`src/rtl/mem_arbiter.sv`:
```
// Two-port (CPU/DMA) memory arbiter with bus lock, HOLD timeout and registered read data.
// Define ARB_ROUND_ROBIN_EN for alternating tie-break; otherwise port 0 always wins ties.
module mem_arbiter #(
   parameter int M = 16,
   parameter int N = 32
) (
   input  logic           clk,
   input  logic           rst,
   input  logic [1:0]     req,
   input  logic [1:0]     lock,
   input  logic [1:0]     we,
   input  logic [2*N-1:0] addr,
   input  logic [2*M-1:0] wdata,
   output logic [1:0]     gnt,
   output logic [1:0]     ack,
   output logic [M-1:0]   rdata,
   output logic [N-1:0]   memAddr,
   input  logic [M-1:0]   memRead,
   output logic [M-1:0]   memWrite,
   output logic           memWE
);

   typedef enum logic [2:0] {IDLE, ACC0, ACC1, HOLD0, HOLD1} state_t;

   state_t     state, stateNext;
   logic [3:0] holdCnt;
   logic       holdTimeout;
   logic       tieWinner;

`ifdef ARB_ROUND_ROBIN_EN
   logic lastServed;

   always_ff @(posedge clk or negedge rst) begin
      if (!rst)                  lastServed <= 1'b1;
      else if (stateNext == ACC0) lastServed <= 1'b0;
      else if (stateNext == ACC1) lastServed <= 1'b1;
   end

   assign tieWinner = ~lastServed;
`else
   assign tieWinner = 1'b0;
`endif

   // holdCnt counts completed HOLD cycles; leave on the 15th
   assign holdTimeout = (holdCnt == 4'd14);

   always_ff @(posedge clk or negedge rst) begin
      if (!rst) begin
         state   <= IDLE;
         holdCnt <= '0;
         ack     <= '0;
         rdata   <= '0;
      end else begin
         state <= stateNext;
         ack   <= '0;
         if (state == HOLD0 || state == HOLD1) holdCnt <= holdCnt + 4'd1;
         else                                  holdCnt <= '0;
         if (state == ACC0) begin
            ack[0] <= 1'b1;
            if (!we[0]) rdata <= memRead;
         end else if (state == ACC1) begin
            ack[1] <= 1'b1;
            if (!we[1]) rdata <= memRead;
         end
      end
   end

   always_comb begin
      stateNext = state;
      case (state)
         IDLE: begin
            if (req == 2'b11)  stateNext = tieWinner ? ACC1 : ACC0;
            else if (req[0])   stateNext = ACC0;
            else if (req[1])   stateNext = ACC1;
         end
         ACC0:  stateNext = lock[0] ? HOLD0 : IDLE;
         ACC1:  stateNext = lock[1] ? HOLD1 : IDLE;
         HOLD0: begin
            if (req[0])                       stateNext = ACC0;
            else if (!lock[0] || holdTimeout) stateNext = IDLE;
         end
         HOLD1: begin
            if (req[1])                       stateNext = ACC1;
            else if (!lock[1] || holdTimeout) stateNext = IDLE;
         end
         default: stateNext = IDLE;
      endcase
   end

   always_comb begin
      memAddr  = '0;
      memWrite = '0;
      memWE    = 1'b0;
      gnt[0]   = (state == ACC0) || (state == HOLD0);
      gnt[1]   = (state == ACC1) || (state == HOLD1);
      if (state == ACC0) begin
         memAddr  = addr[0 +: N];
         memWrite = wdata[0 +: M];
         memWE    = we[0];
      end else if (state == ACC1) begin
         memAddr  = addr[N +: N];
         memWrite = wdata[M +: M];
         memWE    = we[1];
      end
   end

endmodule

```
`config.mk`:
```
export PLATFORM = asap7
export DESIGN_NAME = mem_arbiter
export DESIGN_NICKNAME = d
export VERILOG_FILES = /design/src/rtl/mem_arbiter.sv
export SDC_FILE = /design/constraint.sdc
export NUM_CORES = 1
export LEC_CHECK = 0
export BUFFER_PORTS_ARGS = -buffer_cell BUFx3_ASAP7_75t_R
export CORE_ASPECT_RATIO = 1.75
export CORE_UTILIZATION = 30
export CORNER = TC
export DETAILED_ROUTE_END_ITERATION = 8
export PLACE_DENSITY = 0.62
export SLEW_MARGIN = 20
export SYNTH_ARGS = -nofsm -noshare
export SYNTH_HDL_FRONTEND = slang
export SYNTH_SLANG_ARGS = --single-unit
export TNS_END_PERCENT = 20
```
`constraint.sdc`:
```
# times in ps, capacitances in fF
create_clock -name clk -period 307 [get_ports clk]
set_input_delay 46.05 -clock clk [delete_from_list [all_inputs] [get_ports clk]]
set_output_delay 46.05 -clock clk [all_outputs]
set_load 2 [all_outputs]
```
==> results of run 1 <==
power groups by stage:
| stage | Combinational (uW) | Sequential (uW) | Clock (uW) |
|---|---|---|---|
| 4_1_cts | 684 | 167 | 51.7 |
| 3_5_place_dp | 635 | 174 | 0 |
| 3_3_place_gp | 633 | 174 | 0 |
| 6_report | 686 | 167 | 50.5 |
| 5_1_grt | 715 | 168 | 53.9 |
| 2_1_floorplan | 393 | 172 | 0 |
metrics by stage:
stage               worst slack (ps)   util  hold slack [ps]  power (uW)
global placement                40.8  0.534             56.7         806
finish                        -0.253  0.558             7.46         903
floorplan                       64.3      -             24.9         565
CTS                             1.45  0.555             6.57         902
detailed placement              40.2  0.534             57.3         810
global route                   -9.51  0.558             5.55         938
per-layer routing:
metal	part of all wire	vias to the layer above	global-route usage
M7	0	-	0
M6	0	0	0
M5	0.11	0	0.0593
M4	0.15	96	0.0578
M3	0.44	264	0.159
M2	0.30	1548	0.150
M1	-	1131	-
critical path: stages, from the launching register on:
cell	delay, ps
DFFASRHQNx1	63
BUFx3	26
INVx2	10
AND2x4	21
BUFx12f	22
AO32x1	37
BUFx3	20
what timing repair did:
item / in CTS / in global routing
pin swaps: 1 / 23
hold buffers: 1 / 0
resized for setup: 17 / 3
hold endpoints to repair: 25 / 0
setup endpoints to repair: 49 / 50
setup buffers: 6 / 2
gates cloned: 2 / 0
logic make-up after synthesis:
logic type / synth area share
other: 0.00163
XOR/XNOR: 0.0240
buffers and inverters: 0.111
flip-flops: 0.354
AND/OR/NAND/NOR: 0.0577
AO/OA/AOI/OAI: 0.452
registers in the layout (all words and copies together) (netlist names):
| name | flops |
|---|---|
| rdata | 16 |
| holdCnt | 4 |
| state | 3 |
| ack | 2 |
synthesized netlist by cell type (all sizes together) (3+ instances only):
library cell,number,share of area
AND3,5,0.016
AND2,6,0.020
OA21,16,0.061
AO211,16,0.14
DFFASRHQN,25,0.35
AO32,50,0.22
BUF,23,0.070
OR3,3,0.0098
XOR2,3,0.018
INV,24,0.040
AO21,5,0.016
final timing paths:
| check | from | endpoint | slack (ps) | cells after the start |
|---|---|---|---|---|
| max in group asynchronous | rst | holdCnt[1] | 273 | 2 |
| hold / removal | lock[1] | state[2] | 7 | 2 |
| min in group asynchronous | rst | rdata[9] | 8 | 2 |
| setup reg to reg | state[1] | rdata[11] | 37 | 6 |
| hold reg to reg | rdata[13] | rdata[13] | 71 | 2 |
| setup / recovery | state[0] | memWrite[8] | -0.3 | 6 |
layout make-up:
cell class                      count  area (um2)  area share
Clock buffer                        4       0.379     0.00791
Inverter                           24        1.08      0.0225
Multi-Input combinational cell    112        14.5       0.302
Sequential cell                    25        9.48       0.198
Tap cell                           90        2.62      0.0547
Tie cell                           25        1.09      0.0228
Timing Repair Buffer              208        18.8       0.393
==> impl_metrics.json, run 1 <==
{
  "htreeDepth": 1,
  "finalInstanceArea_um2": 48.0,
  "wl_m3_um": 428,
  "track_usage": 0.0859,
  "instances_no_fill": 488,
  "fillCellCount": 474,
  "insertion_delay_ps": 54,
  "hold_class": "primary input to flop",
  "grt_pass1_wl_mm": 1.47,
  "final_nets": 519,
  "start_util": 0.312,
  "layout-drive-gt1-share": 0.648,
  "placed_area_um2": 45.9,
  "p_sw_uw": 356,
  "power_frac_seq": 0.185,
  "combPwrFrac": 0.760,
  "ys.warnings.count": 1,
  "p_int_uw": 547,
  "fin_skew_ps": 2.53,
  "gp_congestion": 0.580,
  "dieArea_um2": 133,
  "avgRoutedWirePerCell_um": 1.98,
  "sw_frac_of_total": 0.394,
  "fin_crit_ps": 307,
  "drtPass1Iterations": 4,
  "worst_ep_arrival_time_ps": 261,
  "root_buffer": "BUFx4",
  "setup_viol": 1,
  "max-cap-violations": 0,
  "fin_crit_sh": 1.00,
  "viasPerCell": 6.23,
  "endpoint_kind": "output port",
  "seq_area_frac_synth": 0.354,
  "cts_tree": "built",
  "fin_ws_ps": -0.253,
  "violations": "negative setup slack",
  "synth.avg_cell_area_um2": 0.145,
  "final_common_cell": "BUFx3",
  "ys_ff_latch": 25,
  "p_clk_frac": 0.056,
  "cts_sinks": 25,
  "io_pins": 189,
  "ys.flop_type": "DFFASRHQNx1",
  "drt-m2-wl_um": 289,
  "start_kind": "flop",
  "fmax_mhz": 3250,
  "path_clk_slew_ps": 26,
  "worst_pin_slew_ps": 79.9,
  "grt_max_degree": 58,
  "diodes": 0,
  "die_x_um": 9.14,
  "dr_wl_m4_um": 145,
  "dpl.cell_count": 473,
  "ir_drop_v": 0.00411,
  "path_max_fanout": 38,
  "grt_pass1_vias": 3039,
  "path_class": "flop to output port",
  "slew-limit-headroom": 0.750,
  "synthesis.area_um2": 26.8,
  "via_count": 3039,
  "hold_violations": 0,
  "cp_data_required_time_ps": 261,
  "drc": 0,
  "die_h_um": 14.5,
  "drt-total-wl_um": 965,
  "slew_viol_final": 0,
  "tns_ps": -0.253,
  "synth-async-reset-ratio": 1.00,
  "power_density_mw_per_mm2": 18800,
  "status": "complete, but fails checks",
  "core-area_um2": 85.9,
  "cts_buffers": 3,
  "syn_inst": 185,
  "synth_cell_types": 23,
  "rsz0062_at_grt": "yes",
  "cts_buffer_depth": 2,
  "syn2layout_area_growth_pct": 79.0,
  "dr.first_iter.drc_count": 106,
  "layout_common_cells": "BUFx3 (200), AO32x1 (50), DFFASRHQNx1 (25), TIEHIx1 (25), INVx1 (22)",
  "dp.final_hpwl_um": 755,
  "gr-total-overflow": 0,
  "row_count": 45,
  "ant_nets": 0,
  "io_buffers": 188,
  "p_leak_uw": 0.0429
}
No activity file was read; power rests on OpenSTA's default activity.
==> run 2, diff against run 1 <==
--- a/config.mk
+++ b/config.mk
@@ -11,6 +11,7 @@
 export CORNER = TC
 export DETAILED_ROUTE_END_ITERATION = 8
 export PLACE_DENSITY = 0.62
+export SKIP_LAST_GASP = 1
 export SLEW_MARGIN = 20
 export SYNTH_ARGS = -nofsm -noshare
 export SYNTH_HDL_FRONTEND = slang
==> impl_metrics.json, run 2 (synthesis gave the netlist of run 1 again) <==
{
  "min_to": "state[2]",
  "final_nets": 523,
  "diodes": 0,
  "grt_pass1_wl_mm": 1.47,
  "die_x_um": 9.14,
  "start_util": 0.312,
  "drt-total-wl_um": 989,
  "track_usage": 0.0860,
  "power_uw": 931,
  "start_kind": "flop",
  "root_buffer": "BUFx4",
  "via_count": 3068,
  "power_density_mw_per_mm2": 19200,
  "ir_drop_v": 0.00483,
  "fmax_mhz": 3280,
  "drt-m2-wl_um": 298,
  "worst_ep_arrival_time_ps": 259,
  "largest-register": "rdata",
  "critPathMostFrequentCell": "BUFx3",
  "dr.first_iter.drc_count": 56,
  "whs_path_depth": 2,
  "dieArea_um2": 133,
  "crit_chain": "BUFx3, INVx2, AND2x4, BUFx12f, AO32x1, BUFx3",
  "cts_buffer_depth": 2,
  "grt_pass1_vias": 3035,
  "wl_m3_um": 443,
  "fin_crit_ps": 305,
  "max-cap-violations": 0,
  "slew_viol_final": 0,
  "insertion_delay_ps": 54,
  "final_common_cell": "BUFx3",
  "htreeDepth": 1,
  "hold_class": "primary input to flop",
  "grt_max_degree": 58,
  "tns_ps": 0,
  "die_h_um": 14.5,
  "fin_crit_sh": 0.993,
  "path_max_fanout": 19,
  "p_leak_uw": 0.0439,
  "gr-total-overflow": 0,
  "drtPass1Iterations": 2,
  "rsz0062_at_grt": "yes",
  "finalInstanceArea_um2": 48.6,
  "endpoint_kind": "output port",
  "row_count": 45,
  "setup_viol": 0,
  "avgRoutedWirePerCell_um": 2.01,
  "cts_tree": "built",
  "crit_path_max_incr_delay_ps": 63,
  "drc": 0,
  "layout-drive-gt1-share": 0.652,
  "fin_ws_ps": 2.16,
  "cpMaxStageDelayCell": "DFFASRHQNx1",
  "worst_pin_slew_ps": 79.8,
  "ant_nets": 0,
  "cts_sinks": 25,
  "hold_violations": 0,
  "layout_common_cells": "BUFx3 (202), AO32x1 (50), DFFASRHQNx1 (25), TIEHIx1 (25), INVx1 (22)",
  "slew-limit-headroom": 0.751,
  "fin_skew_ps": 2.47,
  "placed_area_um2": 45.9,
  "viasPerCell": 6.24,
  "r2r_start": "state[1]",
  "core-area_um2": 85.9,
  "path_clk_slew_ps": 26,
  "status": "finished, final reports clean",
  "gp_congestion": 0.580,
  "largest_reg_flops": 16,
  "r2r-end": "rdata[11]",
  "largestRegisters": "rdata (16), holdCnt (4), state (3)",
  "io_buffers": 188,
  "dr_wl_m4_um": 146,
  "io_pins": 189,
  "rrSetupSlack_ps": 32,
  "dp.final_hpwl_um": 755,
  "syn2layout_area_growth_pct": 81.4,
  "path_class": "flop to output port",
  "hold_start": "lock[1]",
  "cts_buffers": 3,
  "cp_data_required_time_ps": 261,
  "pre_cts_ws_ps": 40.2,
  "reg2reg_depth": 6
}
-- run 2: per-stage QoR --
stage | instances | util | hold slack (ps)
after global placement | 473 | 0.534 | 56.7
after CTS | 486 | 0.552 | 6.57
final | 492 | 0.565 | 7.23
after detailed placement | 473 | 0.534 | 57.3
after global routing | 492 | 0.565 | 5.55
after floorplan | 209 | - | 24.9
-- run 2: worst max path at each step --
stage          slack (ps)  startpoint           to  cells past startpoint
2_1_floorplan          64    state[0]     rdata[0]                      6
3_3_place_gp           41    state[1]    rdata[15]                      5
3_5_place_dp           40    state[1]    rdata[15]                      5
4_1_cts                -3    state[0]  memAddr[16]                      6
5_1_grt                -5    state[1]        memWE                      5
6_report                2    state[0]   memAddr[0]                      6
-- run 2: per-layer routing --
metal | up-vias | share of wire | track usage
M1 | 1139 | - | -
M3 | 272 | 0.45 | 0.159
M6 | 0 | 0 | 0
M4 | 96 | 0.15 | 0.0578
M5 | 0 | 0.10 | 0.0593
M7 | - | 0 | 0
M2 | 1561 | 0.30 | 0.151
-- run 2: cell type report --
| cell class | count | area [um2] |
|---|---|---|
| timing repair buffer | 212 | 19.5 |
| inverter | 24 | 1.08 |
| sequential | 25 | 9.48 |
| multi-input combinational | 112 | 14.5 |
| clock buffer | 4 | 0.379 |
| tap | 90 | 2.62 |
| tie | 25 | 1.09 |
| fill | 472 | 37.4 |
-- run 2: where the power goes --
part / switching, uW / leakage (uW) / internal [uW]
Sequential: 16.3 / 0.00438 / 150
Combinational: 318 / 0.0391 / 395
Clock: 29.8 / 0.000426 / 21.1
Total: 364 / 0.0439 / 567
-- run 2: critical path: cells and delay by family, from the launching register on --
kind / cells / cell delay, ps
flops: 1 / 63
simple gates: 1 / 24
compound gates: 1 / 34
buf+inv: 4 / 77
-- run 2: timing repair --
item                       in CTS  in global routing
pin swaps                       0                  6
gates cloned                    2                  3
resized for setup              14                 10
hold endpoints to repair       25                  0
hold buffers                    1                  0
setup endpoints to repair      49                 50
setup buffers                   6                  3
==> run 3, diff against run 2 <==
==> constraint.sdc (replaced) <==
# times in ps, capacitances in fF
create_clock -name clk -period 307 [get_ports clk]
set_input_delay 30.7 -clock clk [delete_from_list [all_inputs] [get_ports clk]]
set_output_delay 30.7 -clock clk [all_outputs]
set_load 2 [all_outputs]
==> impl_metrics.json, run 3 (synthesis gave the netlist of run 1 again) <==
{
  "path_max_fanout": 16,
  "insertion_delay_ps": 54,
  "dr.first_iter.drc_count": 52,
  "setup_viol": 0,
  "path_buf_inv": 3,
  "row_count": 45,
  "viasPerCell": 6.14,
  "hold_class": "primary input to flop",
  "pre_cts_ws_ps": 40.1,
  "start_util": 0.312,
  "largest-register": "rdata",
  "max-cap-violations": 0,
  "power_uw": 871,
  "fin_ws_ps": 7.96,
  "use_m4": 0.0502,
  "gr-total-overflow": 0,
  "drc": 0,
  "path_clk_slew_ps": 25,
  "cts_tree": "built",
  "ant_nets": 0,
  "die_h_um": 14.5,
  "fin_crit_ps": 299,
  "cts_buffers": 3,
  "root_buffer": "BUFx4",
  "fillCellCount": 482,
  "cts_sinks": 25,
  "crit_chain": "BUFx3, AND3x2, BUFx4f, AO32x1, BUFx3",
  "path_class": "flop to output port",
  "cp_data_required_time_ps": 276,
  "ir_drop_v": 0.00482,
  "rrSetupSlack_ps": 31,
  "die_x_um": 9.14,
  "start_kind": "flop",
  "slew_viol_final": 0,
  "fin_skew_ps": 2.78,
  "dieArea_um2": 133,
  "core-area_um2": 85.9,
  "track_usage": 0.0822,
  "fin_worst_hold_slack_ps": 5.53,
  "worst_ep_arrival_time_ps": 268,
  "p_leak_uw": 0.0415,
  "fmax_mhz": 3340,
  "endpoint_kind": "output port",
  "io_pins": 189,
  "diodes": 0,
  "grt_pass1_vias": 2968,
  "grt_max_degree": 51,
  "avgRoutedWirePerCell_um": 1.90,
  "hold_violations": 0,
  "final_nets": 516,
  "critPathMostFrequentCell": "BUFx3",
  "largest_reg_flops": 16,
  "worst_pin_slew_ps": 113,
  "crit_path_max_incr_delay_ps": 71,
  "gp_congestion": 0.579,
  "grt_use_m2": 0.148,
  "largestRegisters": "rdata (16), holdCnt (4), state (3)",
  "via_count": 2977,
  "status": "finished, final reports clean",
  "slew-limit-headroom": 0.648,
  "power_density_mw_per_mm2": 18500,
  "dp.final_hpwl_um": 753,
  "drtPass1Iterations": 4,
  "fin_crit_sh": 0.974,
  "crit_family": "buffers and inverters",
  "drt-total-wl_um": 920,
  "final_common_cell": "BUFx3",
  "grt_util_m3": 0.154,
  "io_buffers": 188,
  "grt_pass1_wl_mm": 1.41,
  "cpMaxStageDelayCell": "DFFASRHQNx1",
  "layout_common_cells": "BUFx3 (198), AO32x1 (50), DFFASRHQNx1 (25), TIEHIx1 (25), INVx1 (22)",
  "cts_buffer_depth": 2,
  "htreeDepth": 1,
  "layout-drive-gt1-share": 0.646,
  "rsz0062_at_grt": "no",
  "syn2layout_area_growth_pct": 76.2,
  "gr-max-usage-layer": "M3"
}
run 3: cell types whose count changed in the layout (fill, tap and decap cells not counted):
cell and change:
BUFx3 -4, BUFx2 +2, BUFx6f -2, AND2x2 +1
AND2x4 -1, AND3x2 +1, AND3x4 -1, BUFx12f -1
BUFx16f -1, BUFx8 -1
run 3: metrics by stage:
stage / setup TNS, ps / utilization / cells / instance area (um2)
global placement: 0 / 0.533 / 472 / 45.8
finish: 0 / 0.549 / 485 / 47.2
floorplan: 0 / - / 209 / 27.8
global route: 0 / 0.549 / 485 / 47.2
CTS: -1.36 / 0.545 / 483 / 46.8
detailed placement: 0 / 0.533 / 472 / 45.8
run 3: final cells by class:
cell class	count	area (um2)	area share
clock buffers	4	0.379	0.00803
inverters	24	1.08	0.0229
multi-input cells	112	14.3	0.303
flip-flops and latches	25	9.48	0.201
well taps	90	2.62	0.0556
tie cells	25	1.09	0.0232
repair buffers	205	18.2	0.386
run 3: repair_timing:
action / 4_1_cts / 5_1_grt
setup endpoints to repair: 49 / 49
gates cloned: 0 / 1
resized for setup: 3 / 7
hold buffers: 3 / 0
setup buffers: 5 / 1
endpoints found under the hold margin: 26 / 0
run 3: worst paths after layout:
path | depth (start not counted) | end | startpoint
max in group asynchronous | 3 | holdCnt[1] | rst
min reg2reg | 2 | rdata[11] | rdata[11]
max reg2reg | 4 | rdata[15] | state[1]
min in group asynchronous | 3 | rdata[8] | rst
max | 5 | memAddr[3] | state[0]
min | 3 | rdata[6] | memRead[6]
run 3: worst reg2reg max path: cells and delay by family, from the launching register on:
family / cells / stage delay [ps]
and+or+nand+nor: 1 / 46
buffers and inverters: 1 / 46
AOI/OAI and AO/OA: 2 / 96
DFF: 1 / 72
run 3: routing by layer:
metal	wire length [um]	part of all wire
M7	0	0
M6	0	0
M5	91	0.099
M4	140	0.15
M3	412	0.45
M2	275	0.30
run 3: report_power, final:
part | switching (uW) | internal [uW]
sequential | 17.2 | 151
clock | 27.9 | 21.0
combinational | 302 | 352
total | 347 | 523
